This design was run with a modified .lib file in place of the original IHP SG13G2 PDK's. Gate delays, capacitances and power were changed (see the excerpt below), so these are not the results of the original IHP SG13G2. The PDK's .lef, .gds and wire RC files are unchanged.

<file path="config.mk">
export PLATFORM = ihp-sg13g2
export DESIGN_NAME = cnm_arb
export DESIGN_NICKNAME = d
export VERILOG_FILES = /design/src/rtl/cnm_arb.sv
export SDC_FILE = /design/constraint.sdc
export NUM_CORES = 1
export LEC_CHECK = 0
export ABC_AREA = 1
export BUFFER_PORTS_ARGS = -buffer_cell sg13g2_buf_2
export CAP_MARGIN = 15
export CELL_PAD_IN_SITES_DETAIL_PLACEMENT = 1
export CELL_PAD_IN_SITES_GLOBAL_PLACEMENT = 2
export CORE_ASPECT_RATIO = 1.4
export CORE_UTILIZATION = 27
export CTS_CLUSTER_SIZE = 5
export DETAILED_ROUTE_END_ITERATION = 6
export LIB_FILES = /design/modified/sg13g2_stdcell_typ_1p20V_25C.lib
export PLACE_DENSITY_LB_ADDON = 0.1
export SLEW_MARGIN = 20
export SYNTH_ARGS = -nofsm -noshare
export SYNTH_HDL_FRONTEND = slang
export SYNTH_SLANG_ARGS = --single-unit
export TNS_END_PERCENT = 50
</file>
<file path="constraint.sdc">
create_clock -name clk -period 2.2 [get_ports clk]
set_clock_uncertainty 0.1 [all_clocks]
set_input_delay 0.33 -clock clk [delete_from_list [all_inputs] [get_ports clk]]
set_output_delay 0.33 -clock clk [all_outputs]
set_load 0.05 [all_outputs]
</file>
<file path="src/rtl/cnm_arb.sv">
`default_nettype none
// ============================================================================
//  Module   : cnm_arb
//  Purpose  : Round-robin arbiter that lets two requesters share one external
//             complex multiplier. In IDLE it grants one pending requester,
//             loads that requester's operands into the mul_* registers, waits
//             MUL_LAT cycles, captures the product and holds it until the
//             granted requester takes it.
//  Ports    :
//    clk, reset                 clock / asynchronous active-high reset
//    in_valid0/1, in_ready0/1   operand handshake, one pair per requester
//    rea/ima/req/imq 0/1        8-bit signed operands a=rea+j*ima, q=req+j*imq
//    out_valid0/1, out_ready0/1 result handshake, one pair per requester
//    rep_o, imp_o               16-bit signed result shared by both requesters
//    mul_rea/ima/req/imq        registered operands to the external multiplier
//    mul_rep, mul_imp           product returned by the external multiplier
//    busy                       high whenever the arbiter is not in IDLE
//  Revision : 1.0  initial release
// ============================================================================
module cnm_arb #(
   parameter int MUL_LAT = 1   // legal range 1..4
) (
   input  logic               clk,
   input  logic               reset,
   input  logic               in_valid0,
   input  logic               in_valid1,
   output logic               in_ready0,
   output logic               in_ready1,
   input  logic signed [7:0]  rea0,
   input  logic signed [7:0]  ima0,
   input  logic signed [7:0]  req0,
   input  logic signed [7:0]  imq0,
   input  logic signed [7:0]  rea1,
   input  logic signed [7:0]  ima1,
   input  logic signed [7:0]  req1,
   input  logic signed [7:0]  imq1,
   output logic               out_valid0,
   output logic               out_valid1,
   input  logic               out_ready0,
   input  logic               out_ready1,
   output logic signed [15:0] rep_o,
   output logic signed [15:0] imp_o,
   output logic signed [7:0]  mul_rea,
   output logic signed [7:0]  mul_ima,
   output logic signed [7:0]  mul_req,
   output logic signed [7:0]  mul_imq,
   input  logic signed [15:0] mul_rep,
   input  logic signed [15:0] mul_imp,
   output logic               busy
);

   typedef enum logic [1:0] {
      S_IDLE = 2'd0,
      S_WAIT = 2'd1,
      S_RESP = 2'd2
   } state_t;

   localparam logic [2:0] C_LAT = 3'(MUL_LAT);

   state_t     state_q;
   logic       last_gnt_q;
   logic [2:0] cnt_q;

   logic       w_any;
   logic       w_sel;   // 0 = requester 0, 1 = requester 1
   logic       w_idle;
   logic       w_take;  // granted requester consumes its result

   // When both requesters are pending, favour the one not served last.
   assign w_any  = in_valid0 | in_valid1;
   assign w_sel  = (in_valid0 && in_valid1) ? ~last_gnt_q : in_valid1;
   assign w_idle = (state_q == S_IDLE) && !reset;

   assign in_ready0 = w_idle && w_any && !w_sel;
   assign in_ready1 = w_idle && w_any &&  w_sel;

   // Only the granted requester's out_ready matters; the other is ignored
   // because its out_valid is never set.
   assign w_take = (out_valid0 && out_ready0) || (out_valid1 && out_ready1);

   assign busy = (state_q != S_IDLE);

   always_ff @(posedge clk or posedge reset) begin
      if (reset) begin
         state_q    <= S_IDLE;
         last_gnt_q <= 1'b1;   // so requester 0 wins the first contested grant
         cnt_q      <= 3'd0;
         mul_rea    <= 8'sd0;
         mul_ima    <= 8'sd0;
         mul_req    <= 8'sd0;
         mul_imq    <= 8'sd0;
         rep_o      <= 16'sd0;
         imp_o      <= 16'sd0;
         out_valid0 <= 1'b0;
         out_valid1 <= 1'b0;
      end else begin
         case (state_q)
            S_IDLE: begin
               if (in_valid0 && in_ready0) begin
                  mul_rea    <= rea0;
                  mul_ima    <= ima0;
                  mul_req    <= req0;
                  mul_imq    <= imq0;
                  last_gnt_q <= 1'b0;
                  cnt_q      <= C_LAT;
                  state_q    <= S_WAIT;
               end else if (in_valid1 && in_ready1) begin
                  mul_rea    <= rea1;
                  mul_ima    <= ima1;
                  mul_req    <= req1;
                  mul_imq    <= imq1;
                  last_gnt_q <= 1'b1;
                  cnt_q      <= C_LAT;
                  state_q    <= S_WAIT;
               end
            end
            S_WAIT: begin
               cnt_q <= cnt_q - 3'd1;
               if (cnt_q == 3'd1) begin
                  // Product is passed through untouched, no rounding.
                  rep_o      <= mul_rep;
                  imp_o      <= mul_imp;
                  out_valid0 <= ~last_gnt_q;
                  out_valid1 <=  last_gnt_q;
                  state_q    <= S_RESP;
               end
            end
            S_RESP: begin
               if (w_take) begin
                  out_valid0 <= 1'b0;
                  out_valid1 <= 1'b0;
                  state_q    <= S_IDLE;
               end
            end
            default: begin
               state_q <= S_IDLE;
            end
         endcase
      end
   end

endmodule
`default_nettype wire

</file>
<file path="ihp-sg13g2_excerpts/config.mk">
# Excerpt of ihp-sg13g2/config.mk
# A value set with ?= is a default, which the design's own settings replace.
export DONT_USE_CELLS += \
sg13g2_lgcp_1 \
sg13g2_sighold \
sg13g2_slgcp_1 \
sg13g2_dfrbp_2
export IO_PLACER_V ?= Metal2
export IO_PLACER_H ?= Metal3
export CORE_MARGIN ?= 17.5
export PLACE_DENSITY ?= 0.65
export MIN_ROUTING_LAYER    ?= Metal2
export MAX_ROUTING_LAYER    ?= Metal5
</file>
<file path="ihp-sg13g2_excerpts/tech.lef">
# Excerpt of ihp-sg13g2/lef/sg13g2_tech.lef
LAYER Metal1
  TYPE ROUTING ;
  DIRECTION HORIZONTAL ;
  PITCH 0.42 ;
  WIDTH 0.16 ;
END Metal1
LAYER Metal2
  TYPE ROUTING ;
  DIRECTION VERTICAL ;
  PITCH 0.48 ;
  WIDTH 0.20 ;
END Metal2
LAYER Metal3
  TYPE ROUTING ;
  DIRECTION HORIZONTAL ;
  PITCH 0.42 ;
  WIDTH 0.20 ;
END Metal3
LAYER Metal4
  TYPE ROUTING ;
  DIRECTION VERTICAL ;
  PITCH 0.48 ;
  WIDTH 0.20 ;
END Metal4
LAYER Metal5
  TYPE ROUTING ;
  DIRECTION HORIZONTAL ;
  PITCH 0.42 ;
  WIDTH 0.20 ;
END Metal5
# Excerpt of ihp-sg13g2/lef/sg13g2_stdcell.lef
SITE CoreSite
  CLASS CORE ;
  SIZE 0.48 BY 3.78 ;
END CoreSite
</file>
<file path="ihp-sg13g2_excerpts/setRC.tcl">
# Excerpt of ihp-sg13g2/setRC.tcl
# Resistance in kohm and capacitance in pF, per um of wire. Final timing uses extracted values instead.
set_layer_rc -layer Metal2 -resistance 2.53519E-03 -capacitance 1.69121E-04
set_layer_rc -layer Metal3 -resistance 1.54329E-03 -capacitance 1.82832E-04
set_layer_rc -layer Metal4 -resistance 6.31424E-04 -capacitance 1.66454E-04
set_layer_rc -layer Metal5 -resistance 6.84051E-04 -capacitance 8.57431E-05
set_wire_rc -signal -resistance 2.07259E-03 -capacitance 1.73072E-04
set_wire_rc -clock -resistance 2.48603E-03 -capacitance 1.44812E-04
</file>
<file path="ihp-sg13g2_excerpts/modified/cells.lib">
/* modified .lib (not the original values) */
/* An excerpt, not the whole library; the values are the modified ones that the flow read. It holds,
   for a selection of cell families, the type with the most total area after synthesis of run 1. It
   also covers part of the worst setup path after synthesis of run 1. Some of that path's arcs have
   their delay table, with only the index points near the path's slews and loads. Further tables are
   examples, with their first few index points only. Everything else is left out. */
/* /design/modified/sg13g2_stdcell_typ_1p20V_25C.lib (modified) */
library (sg13g2_stdcell_typ_1p20V_25C) {
  delay_model : table_lookup;
  capacitive_load_unit (1,pf);
  leakage_power_unit : "1pW";
  time_unit : "1ns";
  voltage_unit : "1V";
  nom_voltage : 1.2;
  power_lut_template (POWER_7x7ds1) {
    variable_1 : input_transition_time;
    variable_2 : total_output_net_capacitance;
  }
  lu_table_template (TIMING_DELAY_7x7ds1) {
    variable_1 : input_net_transition;
    variable_2 : total_output_net_capacitance;
  }
  power_lut_template (passive_POWER_7x1ds1) {
    variable_1 : input_transition_time;
  }
  cell (sg13g2_a21oi_1) {
    area : 9.072;
    cell_leakage_power : 57.2385;
    pin (Y) {
      direction : "output";
      function : "!((A1*A2)+B1)";
      timing () {
        related_pin : "A1";
        timing_sense : negative_unate;
        timing_type : combinational;
        cell_rise (TIMING_DELAY_7x7ds1) {
          index_1 ("0.0186, 0.0966, 0.174");
          index_2 ("0.001, 0.0234, 0.039");
          values ( \
            "0.0450338, 0.171555, 0.257987", \
            "0.0697419, 0.202716, 0.289554", \
            "0.0832671, 0.228914, 0.316858" \
          );
        }
      }
    }
    pin (A1) {
      direction : "input";
      capacitance : 0.00210974;
    }
    pin (A2) {
      direction : "input";
      capacitance : 0.00213464;
    }
    pin (B1) {
      direction : "input";
      capacitance : 0.0020148;
    }
  }
  cell (sg13g2_and2_1) {
    area : 9.072;
    cell_leakage_power : 119.721;
    pin (X) {
      direction : "output";
      function : "(A*B)";
      timing () {
        related_pin : "A";
        timing_sense : positive_unate;
        timing_type : combinational;
        cell_rise (TIMING_DELAY_7x7ds1) {
          index_1 ("0.0186, 0.0966, 0.174");
          index_2 ("0.001, 0.0234");
          values ( \
            "0.0497231, 0.101311", \
            "0.0738654, 0.126184", \
            "0.0897082, 0.142646" \
          );
        }
      }
    }
    pin (A) {
      direction : "input";
      capacitance : 0.00183064;
    }
    pin (B) {
      direction : "input";
      capacitance : 0.00182601;
    }
  }
  cell (sg13g2_buf_16) {
    area : 45.36;
    cell_leakage_power : 1274.56;
    pin (X) {
      direction : "output";
      function : "A";
    }
    pin (A) {
      direction : "input";
      capacitance : 0.0110824;
    }
  }
  cell (sg13g2_buf_8) {
    area : 23.5872;
    pin (X) {
      direction : "output";
      function : "A";
      timing () {
        related_pin : "A";
        timing_sense : positive_unate;
        timing_type : combinational;
        cell_rise (TIMING_DELAY_7x7ds1) {
          index_1 ("0.0186, 0.0966, 0.174");
          index_2 ("0.001, 0.1872, 0.312");
          values ( \
            "0.049166, 0.113266, 0.151869", \
            "0.0824371, 0.147572, 0.186043", \
            "0.104083, 0.170945, 0.209334" \
          );
        }
      }
    }
    pin (A) {
      direction : "input";
      capacitance : 0.00556776;
    }
  }
  cell (sg13g2_dfrbpq_1) {
    area : 48.9888;
    cell_leakage_power : 265.468;
    pin (Q) {
      direction : "output";
      function : "IQ";
      timing () {
        related_pin : "CLK";
        timing_sense : non_unate;
        timing_type : rising_edge;
        cell_rise (TIMING_DELAY_7x7ds1) {
          index_1 ("0.0186, 0.0966, 0.174");
          index_2 ("0.001, 0.0234");
          values ( \
            "0.207895, 0.294669", \
            "0.257864, 0.345404", \
            "0.292004, 0.379383" \
          );
        }
      }
    }
    pin (CLK) {
      direction : "input";
      capacitance : 0.00224344;
      internal_power () {
        rise_power (passive_POWER_7x1ds1) {
          index_1 ("0.0186, 0.0966");
          values ( \
            "0.0142504, 0.013752" \
          );
        }
      }
    }
    pin (D) {
      direction : "input";
      capacitance : 0.00114989;
    }
    pin (RESET_B) {
      direction : "input";
      capacitance : 0.00412019;
    }
    ff (IQ,IQN) {
      clear : "RESET_B'";
      clocked_on : "CLK";
      next_state : "D";
    }
  }
  cell (sg13g2_inv_1) {
    area : 5.4432;
    cell_leakage_power : 54.8128;
    pin (Y) {
      direction : "output";
      function : "!(A)";
      timing () {
        related_pin : "A";
        timing_sense : negative_unate;
        timing_type : combinational;
        cell_rise (TIMING_DELAY_7x7ds1) {
          index_1 ("0.0186, 0.0966");
          index_2 ("0.0234, 0.039, 0.0648, 0.108, 0.18, 0.3");
          values ( \
            "0.101027, 0.152483, 0.237423, 0.379497, 0.616626, 1.0109", \
            "0.151581, 0.205087, 0.290302, 0.432503, 0.670622, 1.06411" \
          );
        }
      }
    }
    pin (A) {
      direction : "input";
      capacitance : 0.00203589;
    }
  }
  cell (sg13g2_nand2_2) {
    area : 10.8864;
    pin (Y) {
      direction : "output";
      function : "!(A*B)";
      timing () {
        related_pin : "B";
        timing_sense : negative_unate;
        timing_type : combinational;
        cell_fall (TIMING_DELAY_7x7ds1) {
          index_1 ("0.6408, 1.263, 2.5074");
          index_2 ("0.001, 0.0468, 0.078");
          values ( \
            "0.0938681, 0.287653, 0.370736", \
            "0.121462, 0.391124, 0.499324", \
            "0.163548, 0.533366, 0.685994" \
          );
        }
      }
    }
    pin (A) {
      direction : "input";
      capacitance : 0.00402597;
    }
    pin (B) {
      direction : "input";
      capacitance : 0.00411345;
    }
  }
  cell (sg13g2_nand3_1) {
    area : 9.072;
    cell_leakage_power : 53.1827;
    pin (Y) {
      direction : "output";
      function : "!(A*B*C)";
      internal_power () {
        related_pin : "C";
        rise_power (POWER_7x7ds1) {
          index_1 ("0.0186, 0.0966, 0.174");
          index_2 ("0.001, 0.0234");
          values ( \
            "0.0042842, 0.00430591", \
            "0.00389745, 0.00411155", \
            "0.00400654, 0.00400881" \
          );
        }
      }
    }
    pin (A) {
      direction : "input";
      capacitance : 0.00207343;
    }
    pin (B) {
      direction : "input";
      capacitance : 0.00216683;
    }
    pin (C) {
      direction : "input";
      capacitance : 0.002145;
    }
  }
  cell (sg13g2_nor2_1) {
    area : 7.2576;
    cell_leakage_power : 53.071;
    pin (Y) {
      direction : "output";
      function : "!(A+B)";
    }
    pin (A) {
      direction : "input";
      capacitance : 0.00209807;
    }
    pin (B) {
      direction : "input";
      capacitance : 0.00201415;
    }
  }
  cell (sg13g2_nor2_2) {
    area : 10.8864;
    pin (Y) {
      direction : "output";
      function : "!(A+B)";
      timing () {
        related_pin : "B";
        timing_sense : negative_unate;
        timing_type : combinational;
        cell_rise (TIMING_DELAY_7x7ds1) {
          index_1 ("0.0966, 0.174, 0.3294");
          index_2 ("0.001, 0.0234, 0.039");
          values ( \
            "0.0557117, 0.143901, 0.194319", \
            "0.0671177, 0.174542, 0.229419", \
            "0.0829358, 0.221397, 0.288022" \
          );
        }
      }
    }
    pin (A) {
      direction : "input";
      capacitance : 0.00400429;
    }
    pin (B) {
      direction : "input";
      capacitance : 0.00386698;
    }
  }
  cell (sg13g2_o21ai_1) {
    area : 9.072;
    cell_leakage_power : 102.578;
    pin (Y) {
      direction : "output";
      function : "!((A1+A2)*B1)";
      timing () {
        related_pin : "A1";
        timing_sense : negative_unate;
        timing_type : combinational;
        cell_rise (TIMING_DELAY_7x7ds1) {
          index_1 ("0.0186, 0.0966, 0.174");
          index_2 ("0.001, 0.0234, 0.039");
          values ( \
            "0.0634994, 0.212446, 0.314435", \
            "0.0905809, 0.24323, 0.345488", \
            "0.10819, 0.269577, 0.372209" \
          );
        }
      }
      internal_power () {
        related_pin : "B1";
        rise_power (POWER_7x7ds1) {
          index_1 ("0.0186, 0.0966, 0.174");
          index_2 ("0.001, 0.0234, 0.039");
          values ( \
            "0.00246838, 0.00321691, 0.0032058", \
            "0.00224484, 0.0028729, 0.0029297", \
            "0.00246096, 0.00266206, 0.0028608" \
          );
        }
      }
    }
    pin (A1) {
      direction : "input";
      capacitance : 0.00276467;
    }
    pin (A2) {
      direction : "input";
      capacitance : 0.00273929;
    }
    pin (B1) {
      direction : "input";
      capacitance : 0.0026319;
    }
  }
}
</file>
The following results are with the modified .lib, not the original.
Yosys cells after proc, flatten, opt, wreduce, memory -nomap -nowiden
Cells that the tools add are included.
{ "classes": {"add_sub_neg": 1, "mul": 0, "n_div": 0, "n_lt_le_gt_ge": 0, "n_eq_ne": 6, "n_shift": 0, "muxes": 24, "n_bitwise": 2, "n_reduce_logical": 22} }
{ "ops": {"columns": ["cell", "n"], "rows": [
  ["$mux 8", 8],
  ["$logic_and 1x1->1", 9],
  ["$mux 2", 4],
  ["$reduce_bool 2->1", 4],
  ["$mux 1", 6],
  ["$mux 3", 2],
  ["$pmux 2 s3", 1],
  ["$pmux 3 s2", 1],
  ["$reduce_and 2->1", 3],
  ["$reduce_and 3->1", 2],
  ["$ne 2x2->1 const B", 2],
  ["$pmux 1 s2", 2],
  ["$eq 3x1->1 const B", 1],
  ["$ne 3x1->1 const B", 1],
  ["$sub 3x1->3 const B", 1],
  ["$eq 2x1->1 const B", 1],
  ["$eq 2x2->1 const B", 1],
  ["$logic_not 1->1", 2],
  ["$logic_not 2->1", 1],
  ["$logic_or 1x1->1", 1],
  ["$not 1->1", 1],
  ["$or 1x1->1", 1]
]} }
{ "totals": {"reg_bits": 72, "latchBits": 0, "ramBits": 0, "romBits": 0, "in_bits": 102, "output_inout_bits": 69, "word_cells": 66, "memories": 0} }

Longest topological paths before layout
Gate-level depths: netlist of run 1.
{ "logic_depth": {"depth_word": 8, "depth_mapped": 8} }

Worst setup path before layout of run 1
Ideal clock, no wire load.
{ "synth_path": {"path_kind": "input to output", "startpoint": "input port reset", "endpoint": "output port in_ready0", "arrival_time_ns": 1.930, "required_ns": 1.770, "path_slack_ns": -0.160, "path_stages": 6, "path_buffers": 1, "path_cell_list": "inv_1 nand2_2 nor2_2 buf_8 nand2_1 inv_1"} }
{ "synth_between": {"elab_chain_cells": 4} }
{ "synth_lines": {"columns": ["item", "line", "rtl"], "rows": [
  ["start: declaration", "24", "input logic reset,"],
  ["$logic_not 1->1 (no line)", null, null],
  ["$logic_and 1x1->1", "72", "assign w_idle = (state_q == S_IDLE) && !reset;"],
  ["$logic_and 1x1->1 (2 in series)", "74", "assign in_ready0 = w_idle && w_any && !w_sel;"],
  ["end: declaration", "27", "output logic in_ready0,"]
]} }
Every way passes these cells.

Worst setup path after layout of run 1
{ "layout_path": {"startpoint": "register last_gnt_q", "endpoint": "output port in_ready0"} }
{ "layout_between": {"elab_chain_cells": 4} }
{ "layout_lines": {"columns": ["item", "line", "rtl"], "rows": [
  ["start: declaration", "61", "logic last_gnt_q;"],
  ["start signal: assignment", "86", "last_gnt_q <= 1'b1;"],
  ["start signal: assignment", "104", "last_gnt_q <= 1'b0;"],
  ["start signal: assignment", "112", "last_gnt_q <= 1'b1;"],
  ["$not 1->1", "71", "assign w_sel = (in_valid0 && in_valid1) ? ~last_gnt_q : in_valid1;"],
  ["$mux 1", "71", null],
  ["$logic_not 1->1", "74", null],
  ["$logic_and 1x1->1", "74", null]
]} }
Every way passes these cells.

Cells and area after synthesis of run 1, for the excerpt's cell types
{ "synth_cell_usage": {"columns": ["cell", "n", "total_area_um2"], "rows": [
  ["dfrbpq_1", 72, 3527.2],
  ["nand3_1", 100, 907.2],
  ["nand2_2", 30, 326.6],
  ["o21ai_1", 36, 326.6],
  ["inv_1", 39, 212.3],
  ["buf_16", 3, 136.1],
  ["buf_8", 4, 94.3],
  ["nor2_1", 4, 29.0],
  ["a21oi_1", 3, 27.2],
  ["nor2_2", 2, 21.8],
  ["and2_1", 1, 9.1],
  ["other types (10)", 80, 642.3],
  ["total", 374, 6259.7]
]} }

Cell delays on the worst setup path before layout of run 1
Ideal clock, no wire load.
{ "synth_launch": {"path_kind": "input to output", "port_arrival_ns": 0.3300} }
{ "synth_arcs": {"columns": ["cell", "arc", "edge_in_out", "input_slew_ns", "fanout", "load_cap_pF", "arc_delay_ns", "t_out_ns"], "rows": [
  ["inv_1", "A to Y", "fall to rise", 0.0000, 73, 0.3015, 1.0032, 1.3332],
  ["nand2_2", "B to Y", "rise to fall", 1.4491, 3, 0.0098, 0.1827, 1.5159],
  ["nor2_2", "B to Y", "fall to rise", 0.1577, 1, 0.0057, 0.0862, 1.6021],
  ["buf_8", "A to X", "rise to rise", 0.0704, 8, 0.0416, 0.0854, 1.6875],
  ["nand2_1", "A to Y", "rise to fall", 0.0318, 2, 0.0046, 0.0425, 1.7300],
  ["inv_1", "A to Y", "fall to rise", 0.0354, 1, 0.0500, 0.2001, 1.9301]
]} }
{ "synth_path_end": {"arrival_time_ns": 1.9301, "required_ns": 1.7700, "path_slack_ns": -0.1601} }

The following results are with the modified .lib, not the original.
==> flow_metrics.env, run 1 <==
export IMPL_status="finished, violations left"
export IMPL_violations="fanout limit"
export IMPL_wl_per_cell_um=28.6
export IMPL_portBuffers=170
export IMPL_drtIter0Drc=95
export IMPL_antenna_found_initial=0
export IMPL_clock_sinks=72
export IMPL_core_area_um2=22800
export IMPL_cts_htree_levels=4
export IMPL_synth_cell_type_count=21
export IMPL_synthCells=374
export IMPL_netlist_top_cells_count="nand3_1 (100), dfrbpq_1 (72), nand2_1 (55)"
export IMPL_path_depth=7
export IMPL_nFillCells=1643
export IMPL_hold_class="in -> reg"
export IMPL_clk_pin_slew_ns=0.02
export IMPL_drt_vias_per_instance=5.35
export IMPL_synth_most_common_cell="nand3_1"
export IMPL_finalMaxSlewViolations=0
export IMPL_synth_top_area_frac=0.563
export IMPL_cts_tree="built"
export IMPL_reg2regPathDepth=9
export IMPL_path_class="reg -> out"
export IMPL_antenna_left=0
export IMPL_cts_made_buffers=17
export IMPL_synth_seq_cells=72
export IMPL_grt_pass1_wl_um=25300
export IMPL_cts_resized=0
export IMPL_yosys_warnings=1
export IMPL_grt_pass1_vias=3742
export IMPL_crit_arrival_ns=1.05
export IMPL_cp_num_buf_inv=5
export IMPL_vias=3153
export IMPL_synth_ff_type="dfrbpq_1"
export IMPL_synthesis_area_um2=6260
export IMPL_required_ns=1.77
export IMPL_grt_overflow=0
export IMPL_setup_worst_path_start_class="flop"
export IMPL_grt_max_degree=17
export IMPL_slew_headroom=0.907
export IMPL_p_leak_nw=472
export IMPL_worstMarginPinSlew_ns=0.233
export IMPL_maxCapViolCount=0
export IMPL_timing_final_ws_setup_ns=0.716
export IMPL_fmax_ghz=0.674
export IMPL_die_h_um=215
export IMPL_nets=685
export IMPL_crit_family="buffers and inverters"
export IMPL_cpMostUsedCell="inv_2"
export IMPL_diodes=0
export IMPL_crit_path_cell_trace="inv_2, a21oi_2, inv_2, buf_1, nand2_1, inv_1, buf_2"
export IMPL_clockRootBuffer="buf_8"
export IMPL_fin_crit_ns=1.48
export IMPL_rsz0062_at_grt="false"
export IMPL_cts_setup_buffers=0
export IMPL_yosys_area_top_type="dfrbpq_1"
export IMPL_start_util=0.275
export IMPL_dieArea_um2=35200
export IMPL_ir_drop_mv=9.66
export IMPL_holdPathEnd="mul_ima[4]"
export IMPL_yosysSeqAreaShare=0.563
export IMPL_drv_fanout=1
export IMPL_rr_endpoint="mul_rea[4]"
export IMPL_worstHoldStart="ima0[4]"
export IMPL_gp_congestion=0.581
export IMPL_worstReg2RegStart="state_q[1]"
export IMPL_fin_crit_sh=0.675
export IMPL_ioPinCount=171
export IMPL_clk_latency_ns=0.21
export IMPL_grt_total_usage=0.0654
export IMPL_synthToLayoutAreaGrowth_pct=37.5
export IMPL_setup_viol=0
export IMPL_holdPathStages=3
export IMPL_crit_path_top_delay_cell="dfrbpq_1"
export IMPL_tap_cells=0
export IMPL_wirelength_um=16800
export IMPL_slowest_delay_ns=0.23
export IMPL_reg2reg_slack_ns=0.74
export IMPL_synth_fp_nets=476
export IMPL_dp_slack_ns=0.632
export IMPL_dp_hpwl_um=13900
export IMPL_rows=47
export IMPL_drive_gt1_frac=0.397
export IMPL_power_density_nw_per_um2=1030
export IMPL_syn_avg_cell_area_um2=16.7
export IMPL_hold_viol=0
export IMPL_fin_tns_setup_ns=0
export IMPL_netlist_top_cells_area="dfrbpq_1 (56%), nand3_1 (14%), nand2_1 (6.4%), nand2_2 (5.2%), o21ai_1 (5.2%)"
export IMPL_die_x_um=164
export IMPL_worstPathMaxFanout=8
export IMPL_cts_hold_buffers_added=0
export IMPL_route_detailed_drc=0
export IMPL_clk_path_buf_depth=2
export IMPL_first_pass_iters=4
export IMPL_crit_path_end_kind="output pin"
[cell families after synthesis]
family                 after synthesis  share of synthesized area
buffers and inverters               66                      0.101
flip-flops                          72                      0.563
AO/OA/AOI/OAI                       40                     0.0588
AND/OR/NAND/NOR                    196                      0.277
[registers in the layout, summed over array words and instances, names as in the netlist]
name	count
cnt_q	3
imp_o	16
last_gnt_q	1
mul_ima	8
mul_imq	8
mul_rea	8
mul_req	8
out_valid0	1
out_valid1	1
rep_o	16
state_q	2
[layer usage]
| metal | global-route usage | share of wire | routed length (um) | vias up |
|---|---|---|---|---|
| Metal1 | - | - | - | 1710 |
| Metal2 | 0.149 | 0.50 | 8380 | 1436 |
| Metal3 | 0.115 | 0.50 | 8430 | 7 |
| Metal4 | 0 | 0.0012 | 21 | 0 |
| Metal5 | 0 | 0 | 0 | - |
[per-stage QoR]
step                      instances  hold slack (ns)  utilization  instance area (um^2)  total power [mW]
after floorplan                 374            0.234            -                  6260              5.54
after global placement          564            0.226        0.340                  7740              6.41
after detailed placement        564            0.231        0.340                  7740              6.45
after CTS                       589            0.180        0.378                  8610              8.99
after global routing            589            0.180        0.378                  8610              9.24
final                           589            0.194        0.378                  8610              8.90
[worst reg2reg max path, stage by stage, from the launching register on]
cell and delay (ns):
dfrbpq_1 0.28, nor2_2 0.14, nand2_2 0.08, nor2_2 0.08, buf_1 0.17, inv_8 0.07
buf_1 0.12, buf_1 0.17, nand2_1 0.05, nand3_1 0.06
[final cells by class]
class	instances	area [um^2]	share of cell area
clock buffers	25	865	0.101
inverters	43	254	0.0295
multi-input cells	236	2100	0.244
flip-flops and latches	72	3530	0.410
repair buffers	213	1860	0.216
[layout by cell type, fill, tap and decap left out, types with 2 or more instances in the layout]
cell | Yosys | routed
a21oi_1 | 3 | 3
buf_1 | 8 | 42
buf_16 | 3 | 16
buf_2 | 5 | 171
buf_4 | 3 | 8
dfrbpq_1 | 72 | 72
inv_1 | 39 | 38
inv_2 | 3 | 4
nand2_1 | 55 | 55
nand2_2 | 30 | 30
nand2b_1 | 2 | 2
nand3_1 | 100 | 100
nor2_1 | 4 | 4
nor2_2 | 2 | 2
o21ai_1 | 36 | 36
[where the power goes]
part / switching (mW) / total, mW / internal (mW)
Combinational: 1.56 / 2.77 / 1.20
Clock: 0.369 / 2.52 / 2.15
Sequential: 0.205 / 3.62 / 3.42
[how the worst max path moves through the flow]
stage                           from         end
final                     last_gnt_q   in_ready0
after floorplan                reset   in_ready0
after CTS                 last_gnt_q   in_ready0
after global routing      last_gnt_q   in_ready0
after detailed placement       reset  mul_ima[2]
after global placement     in_valid0  mul_rea[4]
(Power assumes the default switching activity.)
==> run 2, diff against run 1 <==
--- a/config.mk
+++ b/config.mk
@@ -11,7 +11,7 @@
 export CELL_PAD_IN_SITES_DETAIL_PLACEMENT = 1
 export CELL_PAD_IN_SITES_GLOBAL_PLACEMENT = 2
 export CORE_ASPECT_RATIO = 1.4
-export CORE_UTILIZATION = 27
+export CORE_UTILIZATION = 30
 export CTS_CLUSTER_SIZE = 5
 export DETAILED_ROUTE_END_ITERATION = 6
 export LIB_FILES = /design/modified/sg13g2_stdcell_typ_1p20V_25C.lib
==> constraint.sdc (replaced) <==
create_clock -name clk -period 1.4 [get_ports clk]
set_clock_uncertainty 0.1 [all_clocks]
set_input_delay 0.21 -clock clk [delete_from_list [all_inputs] [get_ports clk]]
set_output_delay 0.21 -clock clk [all_outputs]
set_load 0.05 [all_outputs]
The following results are with the modified .lib, not the original.
==> run 2 against run 1 <==
  * The flow still finishes with violations (fanout limit)
  * Highest routed layer unchanged
  * Flip-flop and latch count is the same
  * Largest cell class unchanged
  * Non-clock buffer count up 9
  * Sequential power increased by 57%
  * Worst hold slack worse by 0.12 ns
  * Combinational power up 60%
==> flow_metrics.env, run 2 (same netlist as run 1, synthesis figures left out) <==
export IMPL_core_area_um2=20200
export IMPL_wl_per_cell_um=27.9
export IMPL_cts_tree="built"
export IMPL_fin_tns_setup_ns=0
export IMPL_ioPinCount=171
export IMPL_worstPathMaxFanout=7
export IMPL_dieArea_um2=32300
export IMPL_cts_made_buffers=17
export IMPL_grt_pass1_vias=3737
export IMPL_grt_max_degree=17
export IMPL_setup_worst_path_start_class="flop"
export IMPL_hold_class="in -> reg"
export IMPL_clock_sinks=72
export IMPL_drive_gt1_frac=0.398
export IMPL_drv_fanout=1
export IMPL_finalMaxSlewViolations=0
export IMPL_start_util=0.310
export IMPL_mostFrequentLayoutCell="buf_2"
export IMPL_power_density_nw_per_um2=1620
export IMPL_setup_viol=0
export IMPL_grt_overflow=0
export IMPL_antenna_left=0
export IMPL_antenna_found_initial=0
export IMPL_rsz0062_at_grt="true"
export IMPL_status="finished, violations left"
export IMPL_dp_hpwl_um=13900
export IMPL_route_detailed_drc=0
export IMPL_reg_top3="imp_o x16, rep_o x16"
export IMPL_grt_total_usage=0.0705
export IMPL_portBuffers=170
export IMPL_wirelength_um=16700
export IMPL_clk_pin_slew_ns=0.02
export IMPL_gp_congestion=0.570
export IMPL_rows=44
export IMPL_slew_headroom=0.927
export IMPL_tap_cells=0
export IMPL_violations="fanout limit"
export IMPL_nets=694
export IMPL_crit_arrival_ns=0.98
export IMPL_fin_crit_ns=1.29
export IMPL_clockRootBuffer="buf_8"
export IMPL_fin_crit_sh=0.920
export IMPL_p_leak_nw=388
export IMPL_dpl_cell_count=572
export IMPL_wl_metal4_um=34
export IMPL_route_layer_metal2_wl_um=8540
export IMPL_fin_area_um2=8690
export IMPL_vias=3223
export IMPL_wl_metal3_um=8090
export IMPL_die_h_um=206
export IMPL_drt_vias_per_instance=5.39
export IMPL_path_class="reg -> out"
export IMPL_first_pass_iters=4
export IMPL_required_ns=1.09
export IMPL_drtIter0Drc=88
export IMPL_crit_path_end_kind="output pin"
export IMPL_clk_latency_ns=0.21
export IMPL_diodes=0
export IMPL_fmax_ghz=0.777
export IMPL_worstMarginPinSlew_ns=0.183
export IMPL_layout_common_cells="buf_2 (175), nand3_1 (100), dfrbpq_1 (72), nand2_1 (55), buf_1 (47)"
export IMPL_placement_cell_area_um2=7810
export IMPL_total_power_mw=14.0
export IMPL_die_x_um=157
export IMPL_grt_pass1_wl_um=25100
export IMPL_cts_htree_levels=4
export IMPL_synthToLayoutAreaGrowth_pct=38.8
export IMPL_clk_path_buf_depth=2
export IMPL_nFillCells=1467
export IMPL_hold_viol=0
export IMPL_maxCapViolCount=0
export IMPL_finalNonFillerCells=598
export IMPL_ir_drop_mv=16.4
run 2: timing repair:
action / CTS / global route
pin swaps: 1 / 0
setup endpoints to repair: 1 / 9
setup buffers: 1 / 0
resized for setup: 0 / 2
hold buffers: 0 / 0
run 2: area by class of cell:
class,count,area (um^2),share of cell area
clock buffer,25,865,0.0996
inverter,43,261,0.0301
multi-input combinational,236,2100,0.242
sequential,72,3530,0.406
timing repair buffer,222,1930,0.222
run 2: worst max-delay path, stage by stage, from the launching register on:
cell and delay, ns:
dfrbpq_1 0.24, inv_2 0.06, a21oi_2 0.15, inv_4 0.08, nor2_1 0.09, buf_2 0.15
run 2: layer usage:
layer / share of wire / up-vias / track usage
Metal2: 0.51 / 1486 / 0.162
Metal5: 0 / - / 0
Metal4: 0.0020 / 0 / 0
Metal1: - / 1727 / -
Metal3: 0.49 / 10 / 0.123
run 2: where the power goes:
| group | total (mW) | internal (mW) | switching, mW |
|---|---|---|---|
| registers | 5.68 | 5.37 | 0.313 |
| logic | 4.42 | 1.94 | 2.48 |
| clock network | 3.93 | 3.37 | 0.557 |
run 2: path summary, 6_finish.rpt:
| check | endpoint | depth (start not counted) | from | slack (ns) |
|---|---|---|---|---|
| setup / recovery | in_ready1 | 5 | last_gnt_q | 0.11 |
| hold / removal | mul_req[1] | 3 | req0[1] | 0.07 |
| max in group asynchronous | mul_imq[6] | 5 | reset | 0.45 |
| min in group asynchronous | imp_o[7] | 2 | reset | 0.15 |
| setup reg to reg | mul_rea[6] | 8 | state_q[1] | 0.15 |
| hold reg to reg | imp_o[3] | 2 | imp_o[3] | 0.24 |
run 2: metrics by stage:
stage                     worst slack, ns   util  hold WS (ns)
after floorplan                     0.127      -         0.226
after global placement              0.192  0.387         0.227
after detailed placement            0.123  0.387         0.230
after CTS                          0.0201  0.430        0.0593
after global routing             -0.00775  0.430        0.0596
final                               0.112  0.430        0.0745
==> run 3, diff against run 2 <==
--- a/config.mk
+++ b/config.mk
@@ -11,7 +11,7 @@
 export CELL_PAD_IN_SITES_DETAIL_PLACEMENT = 1
 export CELL_PAD_IN_SITES_GLOBAL_PLACEMENT = 2
 export CORE_ASPECT_RATIO = 1.4
-export CORE_UTILIZATION = 30
+export CORE_UTILIZATION = 32
 export CTS_CLUSTER_SIZE = 5
 export DETAILED_ROUTE_END_ITERATION = 6
 export LIB_FILES = /design/modified/sg13g2_stdcell_typ_1p20V_25C.lib
==> constraint.sdc (replaced) <==
create_clock -name clk -period 1.5 [get_ports clk]
set_clock_uncertainty 0.1 [all_clocks]
set_input_delay 0.225 -clock clk [delete_from_list [all_inputs] [get_ports clk]]
set_output_delay 0.225 -clock clk [all_outputs]
set_load 0.05 [all_outputs]
The following results are with the modified .lib, not the original.
==> run 3 against run 2 <==
  * Register-to-register slack better by 0.05 ns
  * Die area is 5.0% lower
  * Critical path type is now reg -> reg
  * Setup slack better by 0.084 ns
  * Critical path depth is 4 higher
  * Largest power group unchanged
  * Via count is 3.1% lower
  * Highest routed layer unchanged
  * First-iteration DRC count is 81% higher
  * Sequential power is 6.5% lower
  * The run still ends with fanout limit unresolved
==> flow_metrics.env, run 3 (same netlist as run 1, synthesis figures left out) <==
export IMPL_drtIter0Drc=159
export IMPL_worstReg2RegStart="state_q[1]"
export IMPL_clk_latency_ns=0.21
export IMPL_clock_sinks=72
export IMPL_gp_congestion=0.542
export IMPL_wirelength_um=16400
export IMPL_die_h_um=200
export IMPL_fin_crit_ns=1.30
export IMPL_portBuffers=170
export IMPL_clockRootBuffer="buf_8"
export IMPL_rr_endpoint="mul_imq[0]"
export IMPL_cts_resized=0
export IMPL_layout_common_cells="buf_2 (173), nand3_1 (100), dfrbpq_1 (72), nand2_1 (55), buf_1 (51)"
export IMPL_vias=3122
export IMPL_ioPinCount=171
export IMPL_fmax_ghz=0.767
export IMPL_dieArea_um2=30700
export IMPL_antenna_left=0
export IMPL_cts_tree="built"
export IMPL_cts_hold_buffers_added=0
export IMPL_reg2regPathDepth=9
export IMPL_grt_pass1_wl_um=24600
export IMPL_required_ns=1.44
export IMPL_clk_pin_slew_ns=0.02
export IMPL_final_util=0.455
export IMPL_cts_made_buffers=17
export IMPL_hold_class="in -> reg"
export IMPL_reg2reg_slack_ns=0.20
export IMPL_synthToLayoutAreaGrowth_pct=38.9
export IMPL_nets=696
export IMPL_rsz0062_at_grt="false"
export IMPL_setup_worst_path_start_class="flop"
export IMPL_fin_tns_setup_ns=0
export IMPL_holdPathEnd="imp_o[2]"
export IMPL_tap_cells=0
export IMPL_worstMarginPinSlew_ns=0.212
export IMPL_grt_max_degree=17
export IMPL_cts_setup_buffers=0
export IMPL_drv_fanout=1
export IMPL_dpl_cell_count=572
export IMPL_route_detailed_drc=0
export IMPL_route_layer_metal2_wl_um=9190
export IMPL_grt_total_usage=0.0740
export IMPL_status="finished, violations left"
export IMPL_core_area_um2=19100
export IMPL_wl_metal3_um=7180
export IMPL_slew_headroom=0.915
export IMPL_wl_metal4_um=32
export IMPL_clk_path_buf_depth=2
export IMPL_first_pass_iters=4
export IMPL_drive_gt1_frac=0.393
export IMPL_cts_htree_levels=4
export IMPL_holdPathStages=3
export IMPL_crit_path_end_kind="flop"
export IMPL_start_util=0.327
export IMPL_worstHoldStart="mul_imp[2]"
export IMPL_reg_top3="imp_o x16, rep_o x16"
export IMPL_setup_viol=0
export IMPL_die_x_um=153
export IMPL_grt_overflow=0
export IMPL_drt_vias_per_instance=5.20
export IMPL_finalNonFillerCells=600
export IMPL_rows=43
export IMPL_grt_pass1_vias=3600
export IMPL_diodes=0
export IMPL_antenna_found_initial=0
export IMPL_violations="fanout limit"
export IMPL_path_class="reg -> reg"
export IMPL_power_density_nw_per_um2=1510
export IMPL_maxCapViolCount=0
export IMPL_worstPathMaxFanout=7
export IMPL_route_top_layer_used="Metal4"
export IMPL_finalMaxSlewViolations=0
export IMPL_ir_drop_mv=24.5
export IMPL_nFillCells=1366
export IMPL_hold_viol=0
export IMPL_fin_crit_sh=0.869
export IMPL_mostFrequentLayoutCell="buf_2"
export IMPL_p_leak_nw=355
export IMPL_dp_hpwl_um=13700
export IMPL_crit_arrival_ns=1.24
export IMPL_wl_per_cell_um=27.3
==> run 3: area by class of cell <==
cell class / instances / area (um^2) / share of cell area
flip-flops and latches: 72 / 3530 / 0.406
clock buffers: 25 / 865 / 0.0996
multi-input cells: 236 / 2100 / 0.242
inverters: 43 / 258 / 0.0296
repair buffers: 224 / 1940 / 0.223
==> run 3: per-stage QoR <==
| step | total power, mW | cell area, um^2 | hold WS, ns | setup slack (ns) |
|---|---|---|---|---|
| 5_1_grt | 13.6 | 8690 | 0.0753 | 0.0856 |
| 4_1_cts | 13.2 | 8670 | 0.0729 | 0.0552 |
| 2_1_floorplan | 8.13 | 6270 | 0.234 | 0.197 |
| 3_5_place_dp | 9.49 | 7800 | 0.230 | 0.168 |
| 6_report | 13.1 | 8690 | 0.0888 | 0.196 |
| 3_3_place_gp | 9.43 | 7800 | 0.226 | 0.265 |
==> run 3: worst max-delay path by stage <==
stage	start	endpoint	slack, ns	cells past startpoint
final	state_q[1]	mul_imq[0]	0.20	9
after global routing	state_q[1]	mul_req[7]	0.09	8
after CTS	state_q[1]	in_ready0	0.06	6
after detailed placement	state_q[1]	mul_imq[0]	0.17	8
after global placement	state_q[1]	mul_ima[7]	0.27	8
after floorplan	reset	in_ready0	0.20	6
==> run 3: metal layers <==
| metal | vias up | GRT usage |
|---|---|---|
| Metal5 | - | 0 |
| Metal3 | 4 | 0.114 |
| Metal2 | 1385 | 0.193 |
| Metal4 | 0 | 0 |
| Metal1 | 1733 | - |
==> run 3: power by group <==
group,internal [mW],switching (mW)
logic,1.81,2.30
registers,5.01,0.300
clock network,3.15,0.520
total,9.97,3.12
==> run 3: critical path, cell delays in order, from the launching register on <==
cell	delay, ns
dfrbpq_1	0.28
nor2_2	0.11
nand2_2	0.06
nor2_2	0.08
buf_2	0.10
inv_8	0.04
buf_1	0.11
buf_1	0.15
nand2_2	0.05
nand3_1	0.07
